[src/rtl/counter_sched_if.sv]
// +----------------------------------------------------------------------------+
// | counter_sched_if : request/terminal-count inputs and grant/count outputs   |
// | of the shared-counter scheduler.                                           |
// | Revision: 1.0                                                              |
// +----------------------------------------------------------------------------+
`default_nettype none

interface counter_sched_if #(
  parameter int WIDTH = 4
);
  logic [1:0]       req;
  logic [WIDTH-1:0] tc0;
  logic [WIDTH-1:0] tc1;
  logic [1:0]       grant;
  logic             busy;
  logic [WIDTH-1:0] count;
  logic [1:0]       done;

  modport master (
    output req, tc0, tc1,
    input  grant, busy, count, done
  );

  modport slave (
    input  req, tc0, tc1,
    output grant, busy, count, done
  );
endinterface

`default_nettype wire

[src/rtl/counter_sched.sv]
// +----------------------------------------------------------------------------+
// | counter_sched : round-robin arbiter for two requesters sharing one counter |
// | that runs from 0 up to the granted requester's terminal count.             |
// | Revision: 1.0                                                              |
// +----------------------------------------------------------------------------+
`default_nettype none

module counter_sched #(
  parameter int WIDTH = 4
) (
  input  logic            clk,
  input  logic            rst,
  counter_sched_if.slave  bus
);

  localparam logic [WIDTH-1:0] c_one = {{(WIDTH-1){1'b0}}, 1'b1};

  typedef enum logic [1:0] {
    IDLE = 2'd0,
    RUN  = 2'd1,
    DONE = 2'd2
  } state_t;

  state_t           r_state;
  state_t           w_state_nxt;
  logic [WIDTH-1:0] r_count;
  logic [WIDTH-1:0] w_count_nxt;
  logic [WIDTH-1:0] r_tc_lat;
  logic [WIDTH-1:0] w_tc_lat_nxt;
  logic             r_owner;
  logic             w_owner_nxt;
  logic             r_last_owner;
  logic             w_last_owner_nxt;
  logic             w_winner;
  logic [1:0]       w_owner_onehot;
  logic [1:0]       w_grant;
  logic [1:0]       w_done;

  // Reset value of last_owner = 1 makes requester 0 win the first contention.
  always_ff @(posedge clk or negedge rst) begin
    if (!rst) begin
      r_state      <= IDLE;
      r_count      <= '0;
      r_tc_lat     <= '0;
      r_owner      <= 1'b0;
      r_last_owner <= 1'b1;
    end else begin
      r_state      <= w_state_nxt;
      r_count      <= w_count_nxt;
      r_tc_lat     <= w_tc_lat_nxt;
      r_owner      <= w_owner_nxt;
      r_last_owner <= w_last_owner_nxt;
    end
  end

  assign w_winner = (bus.req == 2'b11) ? ~r_last_owner : bus.req[1];

  always_comb begin
    w_state_nxt      = r_state;
    w_count_nxt      = r_count;
    w_tc_lat_nxt     = r_tc_lat;
    w_owner_nxt      = r_owner;
    w_last_owner_nxt = r_last_owner;
    case (r_state)
      IDLE: begin
        if (|bus.req) begin
          w_state_nxt  = RUN;
          w_owner_nxt  = w_winner;
          w_count_nxt  = '0;
          w_tc_lat_nxt = w_winner ? bus.tc1 : bus.tc0;
        end
      end
      RUN: begin
        // Terminal count reached: hold the count, so it can never wrap.
        if (r_count == r_tc_lat) begin
          w_state_nxt = DONE;
        end else begin
          w_count_nxt = r_count + c_one;
        end
      end
      DONE: begin
        w_state_nxt      = IDLE;
        w_last_owner_nxt = r_owner;
      end
      default: begin
        w_state_nxt = IDLE;
      end
    endcase
  end

  assign w_owner_onehot = r_owner ? 2'b10 : 2'b01;
  assign w_grant = ((r_state == RUN) || (r_state == DONE)) ? w_owner_onehot : 2'b00;
  assign w_done  = (r_state == DONE) ? w_owner_onehot : 2'b00;

  assign bus.grant = w_grant;
  assign bus.busy  = |w_grant;
  assign bus.count = r_count;
  assign bus.done  = w_done;

endmodule

`default_nettype wire
[src/flat_wrapper.sv]
// flat-port wrapper written by rule: the top's interface ports become plain ports
module counter_sched_flat 
#(
  parameter int WIDTH = 4
)
  (clk, rst, bus_req, bus_tc0, bus_tc1, bus_grant, bus_busy, bus_count, bus_done);
  counter_sched_if #(.WIDTH(WIDTH)) bus_i ();
  input  logic clk;
  input  logic rst;
  input wire logic [$bits(bus_i.req)-1:0] bus_req;
  input wire logic [$bits(bus_i.tc0)-1:0] bus_tc0;
  input wire logic [$bits(bus_i.tc1)-1:0] bus_tc1;
  output wire logic [$bits(bus_i.grant)-1:0] bus_grant;
  output wire logic [$bits(bus_i.busy)-1:0] bus_busy;
  output wire logic [$bits(bus_i.count)-1:0] bus_count;
  output wire logic [$bits(bus_i.done)-1:0] bus_done;
  assign bus_i.req = bus_req;
  assign bus_i.tc0 = bus_tc0;
  assign bus_i.tc1 = bus_tc1;
  assign bus_grant = bus_i.grant;
  assign bus_busy = bus_i.busy;
  assign bus_count = bus_i.count;
  assign bus_done = bus_i.done;
  counter_sched #(.WIDTH(WIDTH)) u_core (.clk(clk), .rst(rst), .bus(bus_i));
endmodule
[config.mk]
export PLATFORM = asap7
export DESIGN_NAME = counter_sched_flat
export DESIGN_NICKNAME = d
export VERILOG_FILES = /design/src/rtl/counter_sched_if.sv /design/src/rtl/counter_sched.sv /design/src/flat_wrapper.sv
export SDC_FILE = /design/constraint.sdc
export NUM_CORES = 1
export LEC_CHECK = 0
export BUFFER_PORTS_ARGS = -buffer_cell BUFx4_ASAP7_75t_R
export CAP_MARGIN = 10
export CORE_AREA = 0.5 0.5 5.7 5.9
export CORNER = BC
export DETAILED_ROUTE_END_ITERATION = 8
export DIE_AREA = 0 0 6.2 6.4
export GPL_TIMING_DRIVEN = 1
export PLACE_DENSITY = 0.73
export SYNTH_ARGS = -nofsm -noshare
export SYNTH_HDL_FRONTEND = slang
export SYNTH_SLANG_ARGS = --single-unit
[constraint.sdc]
# times in ps, capacitances in fF
create_clock -name clk -period 170 [get_ports clk]
set_clock_uncertainty 10 [all_clocks]
set_input_delay 17 -clock clk [delete_from_list [all_inputs] [get_ports clk]]
set_output_delay 17 -clock clk [all_outputs]
set_load 5 [all_outputs]
==> flow_summary.yaml, run 1 <==
status:
  status: "finished, violations left"
  violations: "setup timing"
floorplan:
  dieArea_sq_um: 39.68
  fp.dieW_microns: 6.200
  die_y_microns: 6.400
  initial_utilization_pct: 46.48
  row_count: 19
  coreArea_sq_um: 26.32
  ios: 21
synthesis:
  yosysSeqAreaShare_pct: 37.19
  synth_area_leaders: "DFFASRHQNx1 37%, NOR3x1 5.2%, AO21x1 5.0%"
  ys_warn_count: 1
  yosys.area.top_type_share_pct: 37.19
  synthCells: 88
  netlist_area_sq_um: 12.23
  synth-seq-cells: 12
  yosys.area.top_type: "DFFASRHQNx1"
  yosysMostFrequentCell: "DFFASRHQNx1"
  synth-main-ff-cell: "DFFASRHQNx1"
  synth_common_cells: "12 x DFFASRHQNx1, 9 x INVx1, 7 x AO21x1, 7 x NAND2x1, 6 x OA21x2"
  synth.distinct_cells: 26
  avgSynthCellArea_sq_um: 0.1390
  synthArstFlopShare_pct: 100.0
timing:
  period_share_pct: 106.5
  post-route-min-period_ps: 181.1
  setup_violations: 5
  tightest_slew_ps: 50.72
  fin_ws_ps: -11.07
  fmax_mhz: 5523
  hold-worst-slack_ps: 6.635
  drv_slew: 0
  rsz0062_at_grt: "yes"
  hold_viol: 0
  slew_headroom_pct: 84.15
route:
  wl_m3_microns: 115
  drtIter0Drc: 8
  viasPerCell: 5.469
  final_antenna_net_count: 0
  m2Wirelength_microns: 87
  drt-wirelength-per-cell_microns: 1.297
  wl_m4_microns: 17
  routed_wl_microns: 227
  top_layer: "M5"
  drtPass1Iterations: 2
  vias: 957
  drc: 0
placement:
  io_buffers: 20
  dp_slack_ps: 2.918
  hpwlAfterDp_microns: 178.5
  gp_congestion: 0.4729
  placed_area_sq_um: 16.02
grt:
  grt_max_degree: 13
  grt_pass1_vias: 929
  grt_pass1_wl_microns: 394
  track_usage_pct: 8.050
  overflow: 0
setup_path:
  worst-setup-path-type: "flop to output pin"
  end_kind: "output pin"
  cp-start-kind: "flop"
  crit_arrival_ps: 154
  worstPathMaxFanout: 4
  reg2reg_to: "u_core.bus.count[0]"
  crit-reg2reg-launch: "u_core.r_tc_lat[3]"
  critical_path_required_ps: 143
  rrSetupSlack_ps: 1
  r2r_cells: 5
clocking:
  h-tree-depth: 1
  path_clk_slew_ps: 16
  clock_latency_ps: 29
  cts_tree: "done"
  cts_made_buffers: 3
  cts_sinks: 12
  cts_buffer_depth: 2
  cts_root_buf: "BUFx2"
power:
  p_int_w: 0.0005690
  p_clk_share_pct: 5.9
  pwr_density_cell_mw_per_mm2: 54730
  p_leak_nw: 10.31
  sw_frac_of_total_pct: 40.82
  ir_drop_mv: 20.86
  p_comb_share_pct: 70.0
  seqPwrFrac_pct: 24.1
  p_sw_w: 0.0003925
run:
  maxCapViolCount: 0
final_layout:
  multi_input_area_sq_um: 6.619
  syn_to_final_growth_pct: 43.62
  register_area_sq_um: 4.549
  postLayoutCellArea_sq_um: 17.57
  final_nets: 151
  fillers: 143
  diodes: 0
  final_layout_size_suffix_gt1_share_pct: 50.36
min_path:
  hold_class: "input port to async pin"
-- logic make-up after synthesis --
group | Yosys count | synth area share, %
xor+xnor | 4 | 5.364
other cells | 1 | 0.3576
buf+inv | 16 | 10.25
flops | 12 | 37.19
simple gates | 30 | 25.51
compound gates | 25 | 21.33
-- final cells by class --
type | count | share of cell area [%]
multi-input combinational | 59 | 37.68
tie | 12 | 2.988
inverter | 9 | 2.324
clock buffer | 3 | 1.245
timing repair buffer | 42 | 23.57
tap | 38 | 6.307
sequential | 12 | 25.89
-- flip-flops by register name, indices dropped and copies added, names as in the netlist --
name / cells
u_core.r_last_owner: 1
u_core.r_state: 2
u_core.r_owner: 1
u_core.bus.count: 4
u_core.r_tc_lat: 4
-- critical path, stage by stage, from the launching register on --
cell	delay [ps]
DFFASRHQNx1	53
BUFx3	22
NAND2x2	8
NAND2x1	10
AND2x2	17
BUFx6f	13
-- metrics by stage --
stage / setup TNS [ps] / util (%) / instances / power, W
2_1_floorplan: -6.215 / - / 99 / 0.0007205
3_3_place_gp: 0 / 60.89 / 161 / 0.0008308
3_5_place_dp: 0 / 60.89 / 161 / 0.0008358
4_1_cts: -47.56 / 64.88 / 170 / 0.0009296
5_1_grt: -72.23 / 66.76 / 175 / 0.0009968
6_report: -45.60 / 66.76 / 175 / 0.0009615
-- layout by cell type (no fill, tap or decap), types with 4 or more instances in the layout --
master and count:
BUFx3 19, BUFx4 16, DFFASRHQNx1 12, TIEHIx1 12
INVx1 8, AO21x1 7, OA21x2 6, NAND2x1 5
OAI21x1 5, BUFx2 5, AND2x2 4, NOR3x1 4
OA211x2 4, BUFx6f 4
-- what timing repair did --
action / in CTS / in global routing
endpoints found under the setup margin: 5 / 7
hold buffers: 2 / 0
setup buffers: 4 / 4
pin swaps: 3 / 11
resized for setup: 10 / 2
endpoints found under the hold margin: 12 / 0
cloned: 0 / 1
-- worst max-delay path by stage --
stage / startpoint / to / slack [ps] / cells past startpoint
after global routing: u_core.r_state[0] / bus_grant[1] / -15 / 5
final: u_core.r_state[0] / bus_grant[1] / -11 / 5
after global placement: u_core.bus.count[0] / u_core.bus.count[0] / 5 / 5
after CTS: u_core.r_state[0] / bus_grant[1] / -12 / 5
after floorplan: u_core.bus.count[3] / u_core.bus.count[0] / -3 / 5
after detailed placement: u_core.bus.count[0] / u_core.bus.count[0] / 3 / 5
-- metal layers --
layer,vias up,GRT usage [%]
M2,502,20.11
M5,0,3.692
M7,-,0
M1,387,-
M6,0,0
M3,61,14.83
M4,7,1.365
-- power groups by stage --
stage                     Clock (W)  Combinational, W  Sequential (W)
after floorplan                   0          0.000495        0.000226
after global placement            0          0.000594        0.000237
after detailed placement          0          0.000598        0.000238
after CTS                 0.0000575          0.000639        0.000233
after global routing      0.0000608          0.000701        0.000235
final                     0.0000566          0.000673        0.000232
Power figures use the tool's default switching activity.
==> inputs of run 2 (changes only) <==
REMOVE_ABC_BUFFERS = 1   (was default)
==> flow_summary.yaml, run 2 (synthesized netlist as in run 1, its figures left out) <==
power:
  p_clk_share_pct: 5.8
  p_sw_w: 0.0003965
  sw_frac_of_total_pct: 40.68
  p_comb_share_pct: 70.3
  pwr_density_cell_mw_per_mm2: 55250
  ir_drop_mv: 22.86
  p_int_w: 0.0005782
  power_w: 0.0009747
  p_leak_nw: 10.41
  seqPwrFrac_pct: 23.8
clocking:
  path_clk_slew_ps: 16
  cts_tree: "done"
  h-tree-depth: 1
  cts_sinks: 12
  cts_root_buf: "BUFx2"
  cts_buffer_depth: 2
  clock_latency_ps: 29
  cts_made_buffers: 3
placement:
  io_buffers: 20
  gp_congestion: 0.4888
  hpwlAfterDp_microns: 178.5
  dp_cells: 161
setup_path:
  worst-path-buf-inv: 2
  cpLargestDelayFamily: "flip-flops"
  critical_path_required_ps: 143
  crit_slowest_cell: "DFFASRHQNx1"
  crit-reg2reg-launch: "u_core.r_tc_lat[0]"
  slowest_delay_ps: 54
  end_kind: "output pin"
  rrSetupSlack_ps: -0.4
  crit_path_cell_trace: "BUFx3 > NAND2x2 > NAND2x2 > AND2x2 > BUFx6f"
  worstPathMaxFanout: 4
  worst-setup-path-type: "flop to output pin"
  r2r_cells: 5
  cpMostUsedCell: "NAND2x2"
  cp-start-kind: "flop"
  crit_arrival_ps: 156
  reg2reg_to: "u_core.bus.count[0]"
timing:
  post-route-min-period_ps: 182.6
  tightest_slew_ps: 62.06
  drv_slew: 0
  hold_viol: 0
  rsz0062_at_grt: "yes"
  fin_ws_ps: -12.60
  hold-worst-slack_ps: 6.080
  fmax_mhz: 5477
  period_share_pct: 107.4
  slew_headroom_pct: 80.61
  setup_violations: 6
final_layout:
  diodes: 0
  final_common_cell: "BUFx3"
  final_layout_size_suffix_gt1_share_pct: 50.36
  syn_to_final_growth_pct: 44.21
  fillers: 146
  final_cells: 175
  utilization_pct: 67.04
  final_nets: 151
  layout_common_cells: "19 x BUFx3, 15 x BUFx4, 12 x DFFASRHQNx1, 12 x TIEHIx1, 8 x INVx1"
grt:
  track_usage_pct: 7.649
  grt_max_degree: 13
  grt_pass1_wl_microns: 375
  grt_pass1_vias: 934
  overflow: 0
floorplan:
  row_count: 19
  fp.dieW_microns: 6.200
  initial_utilization_pct: 46.48
  dieArea_sq_um: 39.68
  coreArea_sq_um: 26.32
  die_y_microns: 6.400
  ios: 21
route:
  drt-wirelength-per-cell_microns: 1.297
  vias: 994
  final_antenna_net_count: 0
  routed_wl_microns: 227
  drtIter0Drc: 12
  viasPerCell: 5.680
  drc: 0
  drtPass1Iterations: 2
status:
  violations: "setup timing"
  status: "finished, violations left"
min_path:
  hold_class: "input port to async pin"
run:
  maxCapViolCount: 0
[run 2: area by class of cell]
type                    count  area (sq um)  share of cell area, %
multi-input cells          59         6.619                  37.52
flip-flops and latches     12         4.549                  25.79
repair buffers             42         4.214                  23.88
well taps                  38         1.108                  6.281
tie cells                  12        0.5249                  2.975
inverters                   9        0.4082                  2.314
clock buffers               3        0.2187                  1.240
[run 2: routing by layer]
layer / routed length, microns / share of wire (%) / vias to the layer above / GRT usage (%)
M4: 13 / 5.7 / 18 / 2.162
M5: 10 / 4.4 / 0 / 3.040
M2: 84 / 37 / 536 / 17.69
M1: - / - / 387 / -
M7: 0 / 0 / - / 0
M3: 119 / 52 / 53 / 14.91
M6: 0 / 0 / 0 / 0
[run 2: metrics by stage]
stage          setup WS (ps)  cell area (sq um)  TNS, ps
6_report              -12.60              17.64   -56.72
5_1_grt               -18.84              17.64   -90.65
4_1_cts               -13.32              17.01   -51.92
3_5_place_dp           2.792              16.02        0
3_3_place_gp           4.111              16.02        0
2_1_floorplan         -30.32              11.85   -132.4
[run 2: worst reg2reg max path: cells and delay by family, from the launching register on]
family,cells,stage delay [ps]
flip-flops,1,49
buffers and inverters,1,17
AND/OR/NAND/NOR,1,32
AO/OA/AOI/OAI,2,28
XOR/XNOR,1,22
[run 2: power by group through the flow]
| stage | Clock (W) | Sequential, W | Combinational (W) |
|---|---|---|---|
| finish | 0.0000568 | 0.000232 | 0.000685 |
| global route | 0.0000606 | 0.000235 | 0.000708 |
| CTS | 0.0000574 | 0.000234 | 0.000636 |
| detailed placement | 0 | 0.000236 | 0.000601 |
| global placement | 0 | 0.000235 | 0.000595 |
| floorplan | 0 | 0.000265 | 0.000393 |
[run 2: worst max path at each step]
stage | startpoint | to | slack [ps] | cells after the start
finish | u_core.r_state[0] | bus_grant[1] | -13 | 5
detailed placement | u_core.r_tc_lat[0] | u_core.bus.count[0] | 3 | 5
CTS | u_core.r_state[0] | bus_grant[1] | -13 | 5
global route | u_core.r_state[0] | bus_grant[1] | -19 | 5
global placement | u_core.r_tc_lat[0] | u_core.bus.count[0] | 4 | 5
floorplan | u_core.bus.count[0] | u_core.bus.count[0] | -30 | 4
[run 2: repair_timing]
action                     4_1_cts  5_1_grt
hold buffers                     2        0
pin swaps                        3        7
cloned                           0        1
resized for setup               11        4
setup endpoints to repair        6        7
setup buffers                    3        5
hold endpoints to repair        12        0
